==> config.mk <==
export PLATFORM = asap7
export DESIGN_NAME = alu_bist
export DESIGN_NICKNAME = d
export VERILOG_FILES = /design/src/rtl/alu_bist_pkg.sv /design/src/rtl/alu_bist_lfsr32.sv /design/src/rtl/alu_bist.sv
export SDC_FILE = /design/constraint.sdc
export NUM_CORES = 1
export LEC_CHECK = 0
export BUFFER_PORTS_ARGS = -buffer_cell BUFx2_ASAP7_75t_R
export CAP_MARGIN = 25
export CORE_ASPECT_RATIO = 0.9
export CORE_UTILIZATION = 48
export CORNER = TC
export CTS_CLUSTER_SIZE = 24
export DETAILED_ROUTE_END_ITERATION = 16
export GPL_ROUTABILITY_DRIVEN = 1
export PLACE_DENSITY_LB_ADDON = 0.08
export SETUP_SLACK_MARGIN = 5.0
export SYNTH_ARGS = -nofsm -noshare
export SYNTH_HDL_FRONTEND = slang
export SYNTH_SLANG_ARGS = --single-unit
==> constraint.sdc <==
# times in ps, capacitances in fF
create_clock -name clk -period 440 [get_ports clk]
set_clock_uncertainty 10 [all_clocks]
set_input_delay 22 -clock clk [delete_from_list [all_inputs] [get_ports clk]]
set_output_delay 22 -clock clk [all_outputs]
set_load 5 [all_outputs]
==> src/rtl/alu_bist_pkg.sv <==
// Shared definitions for the ALU built-in self-test: FSM state encoding,
// ALU opcodes, the LFSR/MISR feedback polynomial and small helpers.
package alu_bist_pkg;

  typedef enum logic [1:0] {
    ST_IDLE    = 2'd0,
    ST_APPLY   = 2'd1,
    ST_CAPTURE = 2'd2,
    ST_DONE    = 2'd3
  } state_e;

  localparam logic [2:0] OP_AND = 3'b000;
  localparam logic [2:0] OP_OR  = 3'b001;
  localparam logic [2:0] OP_ADD = 3'b010;
  localparam logic [2:0] OP_SUB = 3'b110;
  localparam logic [2:0] OP_SLT = 3'b111;

  localparam int unsigned NUM_OPS = 5;

  // Feedback taps shared by both operand generators and the signature register.
  localparam logic [31:0] POLY = 32'h8020_0003;

  // Opcode applied at a given position of the per-vector operation sweep.
  function automatic logic [2:0] op_at(input logic [2:0] idx);
    logic [2:0] op;
    case (idx)
      3'd0:    op = OP_AND;
      3'd1:    op = OP_OR;
      3'd2:    op = OP_ADD;
      3'd3:    op = OP_SUB;
      3'd4:    op = OP_SLT;
      default: op = OP_AND;
    endcase
    return op;
  endfunction

  // One Galois left-shift step: shift in a zero, fold the polynomial back
  // in when a one falls off the top.
  function automatic logic [31:0] galois_shl(input logic [31:0] x);
    return {x[30:0], 1'b0} ^ (x[31] ? POLY : 32'h0000_0000);
  endfunction

endpackage

==> src/rtl/alu_bist_lfsr32.sv <==
// 32-bit Galois shift register used both as an operand generator (xor_i
// tied to zero) and as the response compactor (xor_i = captured response).
module lfsr32 (
  input  logic        clk,
  input  logic        reset,
  input  logic        load_i,
  input  logic [31:0] seed_i,
  input  logic        step_i,
  input  logic [31:0] xor_i,
  output logic [31:0] state_o
);
  import alu_bist_pkg::*;

  logic [31:0] state_q;
  logic [31:0] state_d;

  // Load wins over step so a restart never mixes in a stale step.
  always_comb begin
    state_d = state_q;
    if (load_i) begin
      state_d = seed_i;
    end else if (step_i) begin
      state_d = galois_shl(state_q) ^ xor_i;
    end
  end

  // State register; reset clears it so the signature reads zero after reset.
  always_ff @(posedge clk) begin
    if (reset) begin
      state_q <= 32'h0000_0000;
    end else begin
      state_q <= state_d;
    end
  end

  assign state_o = state_q;

endmodule

==> src/rtl/alu_bist.sv <==
// ALU self-test controller: sweeps pseudo-random operand pairs through the
// five ALU operations and compacts every response into a MISR signature.
//
// state      | meaning
// -----------+---------------------------------------------------------
// ST_IDLE    | waiting for start, ALU inputs released
// ST_APPLY   | operands and opcode driven, ALU settling
// ST_CAPTURE | operands held, ALU response folded into the MISR
// ST_DONE    | run finished, signature and pass held until restart
module alu_bist #(
  parameter int unsigned NUM_VECTORS = 256,
  parameter logic [31:0] LFSR_SEED   = 32'hACE1_2468,
  parameter logic [31:0] GOLDEN_SIG  = 32'h0000_0000
) (
  input  logic        clk,
  input  logic        reset,
  input  logic        start,
  output logic [2:0]  ALUControl,
  output logic [31:0] SrcA,
  output logic [31:0] SrcB,
  input  logic [31:0] ALUResult,
  input  logic        Zero,
  input  logic        C_out,
  output logic        test_mode,
  output logic        busy,
  output logic        done,
  output logic        pass,
  output logic [31:0] signature
);
  import alu_bist_pkg::*;

  localparam logic [15:0] LAST_VEC = 16'(NUM_VECTORS - 1);
  localparam logic [2:0]  LAST_OP  = 3'(NUM_OPS - 1);

  state_e      state_q;
  logic [2:0]  op_idx_q;
  logic [15:0] vec_cnt_q;

  logic        active;
  logic        launch;
  logic        last_op;
  logic        more_vecs;
  logic        lfsr_step;
  logic        misr_step;
  logic [31:0] lfsr_a;
  logic [31:0] lfsr_b;
  logic [31:0] misr_q;
  logic [31:0] misr_in;

  assign active    = (state_q == ST_APPLY) || (state_q == ST_CAPTURE);
  // Start is only honoured when no run is in flight.
  assign launch    = start && ((state_q == ST_IDLE) || (state_q == ST_DONE));
  assign last_op   = (op_idx_q == LAST_OP);
  assign more_vecs = (vec_cnt_q < LAST_VEC);
  // Operands advance only after the last operation of a vector is captured.
  assign lfsr_step = (state_q == ST_CAPTURE) && last_op && more_vecs;
  assign misr_step = (state_q == ST_CAPTURE);
  assign misr_in   = ALUResult ^ {30'd0, C_out, Zero};

  lfsr32 u_gen_a (
    .clk     (clk),
    .reset   (reset),
    .load_i  (launch),
    .seed_i  (LFSR_SEED),
    .step_i  (lfsr_step),
    .xor_i   (32'h0000_0000),
    .state_o (lfsr_a)
  );

  lfsr32 u_gen_b (
    .clk     (clk),
    .reset   (reset),
    .load_i  (launch),
    .seed_i  (~LFSR_SEED),
    .step_i  (lfsr_step),
    .xor_i   (32'h0000_0000),
    .state_o (lfsr_b)
  );

  lfsr32 u_misr (
    .clk     (clk),
    .reset   (reset),
    .load_i  (launch),
    .seed_i  (32'h0000_0000),
    .step_i  (misr_step),
    .xor_i   (misr_in),
    .state_o (misr_q)
  );

  // Sequencer: op index walks the op table, vector counter walks the pairs.
  always_ff @(posedge clk) begin
    if (reset) begin
      state_q   <= ST_IDLE;
      op_idx_q  <= 3'd0;
      vec_cnt_q <= 16'd0;
    end else begin
      case (state_q)
        ST_IDLE, ST_DONE: begin
          if (start) begin
            state_q   <= ST_APPLY;
            op_idx_q  <= 3'd0;
            vec_cnt_q <= 16'd0;
          end
        end
        ST_APPLY: begin
          state_q <= ST_CAPTURE;
        end
        ST_CAPTURE: begin
          if (!last_op) begin
            op_idx_q <= op_idx_q + 3'd1;
            state_q  <= ST_APPLY;
          end else if (more_vecs) begin
            op_idx_q  <= 3'd0;
            vec_cnt_q <= vec_cnt_q + 16'd1;
            state_q   <= ST_APPLY;
          end else begin
            state_q <= ST_DONE;
          end
        end
        default: begin
          state_q <= ST_IDLE;
        end
      endcase
    end
  end

  assign ALUControl = active ? op_at(op_idx_q) : 3'b000;
  assign SrcA       = active ? lfsr_a : 32'h0000_0000;
  assign SrcB       = active ? lfsr_b : 32'h0000_0000;
  assign test_mode  = active;
  assign busy       = active;
  assign done       = (state_q == ST_DONE);
  assign pass       = done && (misr_q == GOLDEN_SIG);
  assign signature  = misr_q;

endmodule

After elaboration in Yosys (flattened, before gate mapping). Cells that the tools add are included.

Output and inout port bits: 103. Bits of input ports: 37. Register bits after elaboration: 117. Logic and storage cells: 64.

Add/sub/neg operators: 2. Reductions and logical operators: 14. Muxes and demuxes: 23. Equal/unequal tests: 11. Bitwise logic cells: 5. $lt $le $gt $ge: 1.

Operators by type and width (number): 32-bit two-way mux (7); 32-bit XOR (4); 31-bit two-way mux (2); 16-bit two-way mux (3); 32-bit zero test (1); 16-bit case mux with 2 select lines (1); 32-bit by 2-bit XOR with 32-bit output (1); 16-bit by 1-bit adder with 16-bit output, second input constant (1); 16-bit by 8-bit < comparator with 1-bit output, second input constant (1); 3-bit two-way mux (4); 3-bit case mux with 4 select lines (1); 3-bit by 2-bit equality test with 1-bit output, second input constant (2); 2-bit two-way mux (3); 2-bit inequality test, second input constant (3); 2-bit case mux with 3 select lines (1); 3-bit case mux with 2 select lines (1); 2-bit equality test, second input constant (2); 1-bit logical AND (4); 4-bit AND reduction (1); 2-bit nonzero test (2); 2-bit OR reduction (2); 3-bit by 1-bit adder with 3-bit output, second input constant (1); 3-bit by 1-bit equality test with 1-bit output, second input constant (1); 3-bit equality test, second input constant (1); 5 further kinds (6).

Depth between registers and ports, before layout. Gate-level depths: netlist of run 1.

Depth in word-level cells: 5. Depth in mapped cells: 7. Mapped depth without buffers: 5.

Cells and area by module. Synthesis of run 1 repeated with hierarchy kept, for this count alone.

Cells, all modules: 954. Area total of the unflattened synthesis: 115.226 µm².

By module, submodules not included: lfsr32 (cells each 250, area an instance 30.735 µm², sequential area each 9.331 µm², instances 3); alu_bist (cells each 204, area an instance 23.022 µm², sequential area each 6.124 µm², instances 1).

Worst setup path before layout of run 1. OpenSTA, ideal clock, no wires.

Path type: reg2reg. Start point: reg vec_cnt_q[1]. End point: reg vec_cnt_q[1]. Path buffers: 2. Data required time: 412.1 ps. Arrival: 293.6 ps. Setup slack: 118.5 ps. Cell stages (with the launch flop): 8. Clock period less this slack: 321.5 ps. Library setup time: 17.9 ps. Cell sequence: DFFHQNx1 OR5x1 OR4x2 AND3x1 BUFx3 BUFx2 AOI21x1 OA21x2.

Longest elaborated chain between the ends: 4. Elaborated cells between the ends (all ways): 7. Those cells by class: add/sub: 1; order compare: 1; eq/ne: 1; mux: 3; reduce/logical: 1.

Ends and longest elaborated chain: start, declared (line alu_bist.sv:37) `logic [15:0] vec_cnt_q;`; start signal, assigned (line alu_bist.sv:114) `vec_cnt_q <= vec_cnt_q + 16'd1;`; 16-bit by 1-bit adder with 16-bit output (line alu_bist.sv:114); 16-bit two-way mux (line alu_bist.sv:112) `end else if (more_vecs) begin`; 16-bit two-way mux (line alu_bist.sv:109) `if (!last_op) begin`; 16-bit case mux with 2 select lines (line alu_bist.sv:97) `case (state_q)`.

Several ways; a longest one is shown, not always the timed one. The select of a mux whose other input is x is not followed. A chain may end at the register's enable or synchronous reset.

Worst setup path after layout of run 1.
Start point: reg state_q[0]. End point: out ALUControl[0].

Longest elaborated chain between the ends: 3. Elaborated cells between the ends (all ways): 4. Those cells by class: eq/ne: 2; mux: 1; reduce/logical: 1.

Ends and longest elaborated chain: start, declared (line alu_bist.sv:35) `state_e state_q;`; start signal, assigned (line alu_bist.sv:93) `state_q <= ST_IDLE;`; start signal, assigned (line alu_bist.sv:100) `state_q <= ST_APPLY;`; start signal, assigned (line alu_bist.sv:106) `state_q <= ST_CAPTURE;`; 2-bit by 1-bit equality test with 1-bit output / 2-bit equality test (equally long branches) (line alu_bist.sv:50) `assign active = (state_q == ST_APPLY) || (state_q == ST_CAPTURE);`; 1-bit logical OR (*) (line alu_bist.sv:50); 3-bit two-way mux (*) (line alu_bist.sv:127) `assign ALUControl = active ? op_at(op_idx_q) : 3'b000;`; end, declared (line alu_bist.sv:18) `output logic [2:0] ALUControl,`.

Mark *: on every way between the ends. The rest lies on a longest branch, timed or not.

==> impl_metrics.py, run 1 <==
metrics = {
    "placed_design": {
        "gp_congestion": 0.571,
        "port-buffer-count": 139,
        "dpl.hpwl_mm": 1.18,
    },
    "drt": {
        "wl_m4_um": 141,
        "viasPerCell": 6.93,
        "first_pass_iters": 3,
        "dr_total_vias": 6113,
        "dr_wl_m3_um": 824,
        "top_layer": "M5",
        "detail_route.wirelength_mm": 1.76,
        "post_drt_wl_per_cell_um": 2.00,
        "drtAntennaViolNets": 0,
        "wl_m2_um": 727,
        "drc_errors": 0,
        "drtIter0Drc": 157,
    },
    "global_routing": {
        "grt-ovfl-total": 0,
        "grt_pass1_vias": 5954,
        "track_usage_pct": 9.27,
        "grt_pass1_wl_mm": 2.77,
        "grt_max_degree": 71,
    },
    "clocking": {
        "clock-root-buffer": "BUFx4",
        "htreeDepth": 4,
        "cts_made_buffers": 17,
        "insertion_delay_ps": 82,
        "cts_tree": "built",
        "clock_path_buffers": 2,
        "clock-sinks": 117,
        "clk_pin_slew_worst_paths_ps": 13,
        "post-cts-setup-buffer-count": 0,
    },
    "synthesis": {
        "synth.cell_area_um2": 83.9,
        "synth-seq-cells": 117,
        "synth_warnings": 1,
        "synth_seq_area_share_pct": 40.7,
        "avgSynthCellArea_um2": 0.136,
        "synth_cell_types": 29,
        "synth_cells": 616,
        "synth_fp_nets": 653,
    },
    "finish": {
        "layout_common_cells": "BUFx2 (182), DFFHQNx1 (117), INVx1 (64)",
        "finalNetCount": 814,
        "layout.cells.most_common": "BUFx2",
        "fin_util_pct": 59.1,
        "syn_to_final_growth_pct": 21.4,
        "nFillCells": 925,
        "antennaDiodeCount": 0,
        "drive_gt1_share_pct": 47.2,
    },
    "flow_run": {
        "max_cap_viol_count": 0,
    },
    "timing": {
        "slew_headroom_pct": 33.2,
        "worst_pin_slew_ps": 214,
        "rsz0062_at_grt": "no",
        "finalHoldViolCount": 0,
        "setup-tns-final_ps": 0,
        "worst_hold_slack_ps": 3.50,
        "setup_violations": 0,
        "period_minus_slack_ps": 393,
        "slew_violations": 0,
        "clock.fmax_mhz": 2550,
        "period_share_pct": 89.2,
    },
    "worst_setup_path": {
        "critical_path_class": "flip-flop to output pin",
        "reg2reg_slack_ps": 60,
        "cp.arrival_ps": 361,
        "worst_ep_required_time_ps": 408,
        "cp-end-kind": "output pin",
        "startpoint_type": "flip-flop",
        "crit_path_max_fanout": 17,
    },
    "floorplanning": {
        "design.core.area_um2": 172,
        "die_y_um": 14.5,
        "start_util_pct": 48.7,
        "die_w_um": 15.9,
        "pin_count": 140,
        "fp-row-count": 46,
        "die_area_um2": 232,
    },
    "power_and_ir_drop": {
        "power_frac_comb_pct": 19.4,
        "p_clk_share_pct": 40.9,
        "swShare_pct": 27.0,
        "cellPowerDensity_mw_per_mm2": 8880,
        "p_seq_share_pct": 39.7,
        "p_sw_w": 0.000244,
        "p_int_w": 0.000660,
        "power.leakage_nw": 95.5,
        "vdd_ir_drop_max_mv": 3.02,
    },
    "run_status": {
        "status": "finished, final reports clean",
    },
    "min_path": {
        "hp-class": "input pin to flip-flop",
    },
}
==> through the flow <==
step	area, um2	total power (W)	setup WS [ps]	instances
global placement	93.3	0.000535	78.2	808
CTS	101	0.000908	19.6	875
finish	102	0.000905	47.3	882
detailed placement	93.3	0.000537	72.5	808
global route	102	0.000927	30.5	882
floorplan	83.9	0.000504	118	616
==> critical path, stage by stage (launching register included) <==
cell,delay (ps)
DFFHQNx1,82
XNOR2x2,53
INVx2,29
BUFx3,43
AND3x1,32
BUFx2,28
==> power by group through the flow <==
| stage | Combinational, W | Clock (W) | Sequential [W] |
|---|---|---|---|
| after detailed placement | 0.000169 | 0 | 0.000368 |
| after global routing | 0.000183 | 0.000385 | 0.000360 |
| after CTS | 0.000175 | 0.000374 | 0.000359 |
| after global placement | 0.000167 | 0 | 0.000368 |
| final | 0.000175 | 0.000370 | 0.000359 |
| after floorplan | 0.000139 | 0 | 0.000365 |
==> sequential cells by signal, summed over array words and instances, names as in the netlist <==
name and flops:
vec_cnt_q 16, u_misr.state_o 32, u_gen_b.state_o 32, op_idx_q 3, state_q 2, u_gen_a.state_o 32
==> kinds of logic (layout without fill, tap and decap cells) <==
group	count (synthesis)	count (layout)	synth area share [%]
xor gates and xnor gates	44	44	8.41
buffers and inverters	116	290	8.83
and+or+nand+nor	189	189	20.6
DFF	117	117	40.7
AOI/OAI and AO/OA	150	150	21.5
==> cells in the mapped netlist, drive strengths merged <==
master / count / area share [%]
OR3: 7 / 0.73
OR5: 1 / 0.14
AOI211: 30 / 6.3
OA21: 6 / 0.73
XOR2: 8 / 1.5
AND3: 46 / 4.9
AND5: 4 / 0.56
INV: 66 / 3.5
AND4: 11 / 1.3
AO21: 37 / 3.9
NAND2: 37 / 3.9
XNOR2: 36 / 6.9
OR4: 1 / 0.14
NAND3: 1 / 0.35
NOR3: 1 / 0.19
OR2: 3 / 0.31
OA211: 63 / 8.8
DFFHQN: 117 / 41
BUF: 50 / 5.4
AND2: 28 / 2.9
AOI21: 5 / 0.69
OAI21: 5 / 0.69
AO32: 4 / 0.56
NOR2: 49 / 5.1
==> final cells by class <==
| class | instances | area, um2 | area share (%) |
|---|---|---|---|
| multi-input combinational | 383 | 42.4 | 41.6 |
| sequential | 117 | 34.1 | 33.5 |
| timing repair buffer | 192 | 14.3 | 14.0 |
| clock buffer | 28 | 5.19 | 5.10 |
| inverter | 66 | 2.92 | 2.86 |
| tap | 92 | 2.68 | 2.63 |
| clock inverter | 4 | 0.292 | 0.286 |
==> path summary, 6_finish.rpt <==
path | start | endpoint | cells past startpoint
setup / recovery | state_q[0] | ALUControl[0] | 5
setup reg to reg | vec_cnt_q[0] | u_gen_b.state_o[4] | 6
hold reg to reg | u_gen_a.state_o[4] | u_gen_a.state_o[5] | 1
hold / removal | start | state_q[0] | 4
==> routing by layer <==
layer | vias to the layer above | global-route usage, %
M3 | 316 | 17.2
M4 | 101 | 3.60
M2 | 3287 | 21.9
M1 | 2409 | -
M6 | 0 | 0
M5 | 0 | 2.71
M7 | - | 0
==> repair_timing <==
| item | CTS | global route |
|---|---|---|
| hold buffers | 35 | 7 |
| setup endpoints to repair | 0 | 3 |
| gates resized for setup | 0 | 1 |
| hold endpoints to repair | 43 | 7 |
Note: power is estimated with default switching activity, not from simulation.
==> run 2, diff against run 1 <==
--- a/config.mk
+++ b/config.mk
@@ -16,4 +16,5 @@
 export PLACE_DENSITY_LB_ADDON = 0.08
 export SETUP_SLACK_MARGIN = 5.0
+export SLEW_MARGIN = 20
 export SYNTH_ARGS = -nofsm -noshare
 export SYNTH_HDL_FRONTEND = slang
==> constraint.sdc (replaced) <==
# times in ps, capacitances in fF
create_clock -name clk -period 440 [get_ports clk]
set_clock_uncertainty 10 [all_clocks]
set_input_delay 110 -clock clk [delete_from_list [all_inputs] [get_ports clk]]
set_output_delay 110 -clock clk [all_outputs]
set_load 5 [all_outputs]
==> run 2 against run 1 <==
Net effect:
- final cell count is 3.6% lower
- hold slack improved by 39 ps
- clock-buffer cell count fell by 1
- sequential share of layout area grew 0.72 points
- fmax shrank 7.3%
- sequential power barely moved
- clock power is 3% lower
- design area is 2.1% lower
- combinational power about the same
- sequential cell count stayed put
- die area did not move
- largest power group unchanged
==> impl_metrics.py, run 2 (synthesis results as in run 1) <==
metrics = {
    "placed_design": {
        "gp_congestion": 0.560,
        "port-buffer-count": 139,
        "dp_cells": 809,
        "dpl.hpwl_mm": 1.13,
    },
    "floorplanning": {
        "die_y_um": 14.5,
        "fp-row-count": 46,
        "die_area_um2": 232,
        "die_w_um": 15.9,
        "design.core.area_um2": 172,
        "pin_count": 140,
        "start_util_pct": 48.7,
    },
    "global_routing": {
        "grt_pass1_vias": 5678,
        "grt-ovfl-total": 0,
        "track_usage_pct": 9.09,
        "grt_max_degree": 67,
        "grt_pass1_wl_mm": 2.69,
    },
    "worst_setup_path": {
        "r2r_cells": 6,
        "path_cells": "AND4x1 -> AND5x1 -> AND4x1 -> AND4x1 -> BUFx3",
        "cp.arrival_ps": 304,
        "critPathBufInv": 1,
        "crit_path_max_fanout": 2,
        "timing.critical_path.mode_cell": "AND4x1",
        "r2r-end": "u_gen_b.state_o[31]",
        "startpoint_type": "flip-flop",
        "reg2reg_slack_ps": 65,
        "cp-end-kind": "output pin",
        "r2r_start": "vec_cnt_q[0]",
        "critical_path_class": "flip-flop to output pin",
        "cp_top_family": "simple AND/OR/NAND/NOR gates",
        "worst_ep_required_time_ps": 320,
        "max_stage_delay_ps": 56,
        "cp_slowest_cell": "DFFHQNx1",
    },
    "clocking": {
        "clock-sinks": 117,
        "clock-root-buffer": "BUFx4",
        "insertion_delay_ps": 83,
        "holdBufCountCts": 0,
        "clock_path_buffers": 2,
        "htreeDepth": 4,
        "cts_made_buffers": 17,
        "clk_pin_slew_worst_paths_ps": 14,
        "cts_tree": "built",
    },
    "timing": {
        "period_minus_slack_ps": 424,
        "setup_violations": 0,
        "rsz0062_at_grt": "yes",
        "worst_pin_slew_ps": 142,
        "slew_headroom_pct": 55.5,
        "setup-tns-final_ps": 0,
        "worst_hold_slack_ps": 43.0,
        "period_share_pct": 96.3,
        "clock.fmax_mhz": 2360,
        "slew_violations": 0,
        "finalHoldViolCount": 0,
    },
    "finish": {
        "fin_util_pct": 57.9,
        "finalNetCount": 782,
        "layout.cells.most_common": "BUFx2",
        "layout_common_cells": "BUFx2 (140), DFFHQNx1 (117), INVx1 (64)",
        "nFillCells": 900,
        "stdcell_count": 850,
        "drive_gt1_share_pct": 45.0,
        "antennaDiodeCount": 0,
        "syn_to_final_growth_pct": 18.8,
    },
    "drt": {
        "drtAntennaViolNets": 0,
        "detail_route.wirelength_mm": 1.70,
        "post_drt_wl_per_cell_um": 2.00,
        "drc_errors": 0,
        "viasPerCell": 7.00,
        "dr_total_vias": 5951,
        "first_pass_iters": 4,
        "drtIter0Drc": 205,
    },
    "power_and_ir_drop": {
        "cellPowerDensity_mw_per_mm2": 8910,
        "power.leakage_nw": 94.7,
        "vdd_ir_drop_max_mv": 3.08,
        "p_total_w": 0.000889,
    },
    "min_path": {
        "hp-start": "u_gen_a.state_o[9]",
        "hp-class": "flip-flop to flip-flop",
        "hold_path_end": "u_gen_a.state_o[10]",
        "holdPathStages": 1,
    },
    "flow_run": {
        "max_cap_viol_count": 0,
    },
    "run_status": {
        "status": "finished, final reports clean",
    },
}
run 2: cell count changes in the layout (fill, tap and decap cells not counted), sizes merged:
cell	delta
BUF	-33
INV	+1
run 2: how the worst max path moves through the flow:
stage	endpoint	slack [ps]	startpoint	cells past startpoint
after floorplan	SrcB[18]	86	state_q[1]	4
after global placement	u_gen_a.state_o[11]	44	state_q[1]	6
after detailed placement	u_gen_a.state_o[12]	38	state_q[1]	6
after CTS	pass	8	state_q[0]	5
after global routing	pass	4	u_misr.state_o[8]	5
final	pass	16	u_misr.state_o[8]	5
run 2: worst reg2reg max path, stage delays in order, from the launching register on:
cell and delay (ps):
DFFHQNx1 70, OR5x1 62, OR4x2 64, NAND3x2 22, BUFx6f 40, OR3x1 69
AND3x1 24
run 2: layer usage:
layer	track usage (%)	share of wire [%]	wire length (um)
M2	21.8	41	706
M3	16.2	44	754
M4	3.62	9.5	161
M5	3.25	4.8	81
M6	0	0	0
M7	0	0	0
run 2: stage by stage:
| step | area [um2] | worst slack (ps) |
|---|---|---|
| floorplan | 83.9 | 85.6 |
| global placement | 93.5 | 44.4 |
| detailed placement | 93.5 | 37.9 |
| CTS | 99.7 | 8.35 |
| global route | 99.7 | 4.17 |
| finish | 99.7 | 16.2 |
run 2: layout make-up:
type / instances / area, um2 / share of cell area (%)
flip-flops and latches: 117 / 34.1 / 34.2
repair buffers: 160 / 12.4 / 12.4
multi-input cells: 383 / 42.4 / 42.5
inverters: 66 / 2.92 / 2.92
clock buffers: 27 / 4.88 / 4.90
well taps: 92 / 2.68 / 2.69
clock inverters: 5 / 0.365 / 0.365
run 2: power by group:
group          total [W]  internal [W]  leakage, nW  switching (W)
Combinational   0.000174     0.0000778         61.2      0.0000958
Clock           0.000358      0.000227         7.49       0.000131
Sequential      0.000357      0.000341         26.0      0.0000164
Total           0.000889      0.000645         94.7       0.000243
run 2: what timing repair did:
action / CTS / global route
gates resized for setup: 7 / 4
setup buffers: 9 / 0
pin swaps: 0 / 3
setup endpoints to repair: 65 / 52
==> run 3, diff against run 2 <==
RECOVER_POWER = 100   (was default)
==> run 3 against run 2 <==
Net effect:
- clock-buffer cell count unchanged
- via count up 0.60%
- sequential cell count unchanged
- sequential share of layout area up 0.19 points
- utilization is 0.32 points lower
- sequential power is essentially flat
- critical endpoint unchanged
- highest routed layer unchanged
==> impl_metrics.py, run 3 (synthesis results as in run 1) <==
metrics = {
    "drt": {
        "first_pass_iters": 3,
        "drtIter0Drc": 194,
        "dr_wl_m3_um": 754,
        "viasPerCell": 7.04,
        "drtAntennaViolNets": 0,
        "wl_m4_um": 155,
        "detail_route.wirelength_mm": 1.70,
        "wl_m2_um": 711,
        "dr_total_vias": 5987,
        "drc_errors": 0,
        "post_drt_wl_per_cell_um": 2.00,
    },
    "placed_design": {
        "dp_slack_ps": 37.9,
        "dpl.hpwl_mm": 1.13,
        "place_area_um2": 93.5,
        "port-buffer-count": 139,
        "dp_cells": 809,
        "gp_congestion": 0.560,
    },
    "timing": {
        "setup_violations": 0,
        "worst_pin_slew_ps": 209,
        "period_minus_slack_ps": 421,
        "finalHoldViolCount": 0,
        "clock.fmax_mhz": 2370,
        "rsz0062_at_grt": "yes",
        "setup-tns-final_ps": 0,
        "slew_headroom_pct": 34.6,
        "fin_ws_ps": 18.6,
        "period_share_pct": 95.8,
        "slew_violations": 0,
    },
    "floorplanning": {
        "start_util_pct": 48.7,
        "design.core.area_um2": 172,
        "fp-row-count": 46,
        "die_area_um2": 232,
        "pin_count": 140,
        "die_w_um": 15.9,
        "die_y_um": 14.5,
    },
    "worst_setup_path": {
        "cp.arrival_ps": 301,
        "startpoint_type": "flip-flop",
        "cp-end-kind": "output pin",
        "critical_path_class": "flip-flop to output pin",
        "crit_path_max_fanout": 2,
        "worst_ep_required_time_ps": 320,
    },
    "flow_run": {
        "max_cap_viol_count": 0,
    },
    "power_and_ir_drop": {
        "power.leakage_nw": 93.1,
        "vdd_ir_drop_max_mv": 3.08,
        "cellPowerDensity_mw_per_mm2": 8940,
    },
    "finish": {
        "stdcell_count": 850,
        "drive_gt1_share_pct": 44.7,
        "multi_input_area_um2": 42.3,
        "layout_common_cells": "BUFx2 (153), DFFHQNx1 (117), INVx1 (65)",
        "nFillCells": 914,
        "syn_to_final_growth_pct": 18.2,
        "antennaDiodeCount": 0,
        "layout.cells.most_common": "BUFx2",
        "finalNetCount": 782,
        "design_area_um2": 99.2,
        "regArea_um2": 34.1,
    },
    "global_routing": {
        "grt_max_degree": 67,
        "track_usage_pct": 9.09,
        "grt_pass1_vias": 5678,
        "grt-ovfl-total": 0,
        "grt_pass1_wl_mm": 2.69,
    },
    "clocking": {
        "clock-root-buffer": "BUFx4",
        "clock-sinks": 117,
        "htreeDepth": 4,
        "insertion_delay_ps": 82,
        "clock_path_buffers": 2,
        "holdBufCountCts": 0,
        "cts_made_buffers": 17,
        "cts_tree": "built",
        "clk_pin_slew_worst_paths_ps": 14,
    },
    "run_status": {
        "status": "finished, final reports clean",
    },
    "min_path": {
        "hp-class": "flip-flop to flip-flop",
    },
}
==> run 3: area by class of cell <==
| type | count | area share, % |
|---|---|---|
| multi-input cells | 383 | 42.6 |
| flip-flops and latches | 117 | 34.4 |
| repair buffers | 160 | 12.0 |
| clock buffers | 27 | 4.93 |
| inverters | 66 | 2.93 |
| well taps | 92 | 2.71 |
| clock inverters | 5 | 0.368 |
==> run 3: worst paths after layout <==
path,from,to,slack [ps],depth (start not counted)
worst max register to register,vec_cnt_q[1],u_gen_b.state_o[31],23,6
worst min-delay path,u_gen_a.state_o[9],u_gen_a.state_o[10],43,1
worst min register to register,u_gen_a.state_o[9],u_gen_a.state_o[10],43,1
worst max-delay path,u_misr.state_o[11],pass,19,5
==> run 3: per-stage QoR <==
| step | power (W) | utilization (%) | hold slack [ps] |
|---|---|---|---|
| 5_1_grt | 0.000911 | 57.5 | 44.2 |
| 2_1_floorplan | 0.000504 | - | 41.6 |
| 6_report | 0.000887 | 57.5 | 43.0 |
| 3_5_place_dp | 0.000537 | 54.3 | 44.0 |
| 4_1_cts | 0.000893 | 57.8 | 44.1 |
| 3_3_place_gp | 0.000536 | 54.3 | 43.2 |
==> run 3: power breakdown <==
group          internal [W]  leakage (nW)  switching (W)
combinational     0.0000762          59.6      0.0000955
clock              0.000227          7.49       0.000131
sequential         0.000341          26.0      0.0000163
total              0.000644          93.1       0.000243
==> run 3: worst max-delay path: stages, from the launching register on <==
cell,delay [ps]
DFFHQNx1,55
AND4x1,33
AND5x1,42
AND4x1,33
AND4x1,32
BUFx3,25
==> run 3: layer usage <==
layer / track usage, % / share of wire, % / vias to the layer above
M4: 3.62 / 9.1 / 101
M6: 0 / 0 / 0
M7: 0 / 0 / -
M3: 16.2 / 44 / 323
M5: 3.25 / 4.7 / 0
M2: 21.8 / 42 / 3218
M1: - / - / 2345
==> run 3: what timing repair did <==
| item | 4_1_cts | 5_1_grt |
|---|---|---|
| setup buffers | 9 | 0 |
| pin swaps | 0 | 3 |
| endpoints found under the setup margin | 65 | 52 |
| cloned | 0 | 0 |
| resized for setup | 7 | 4 |
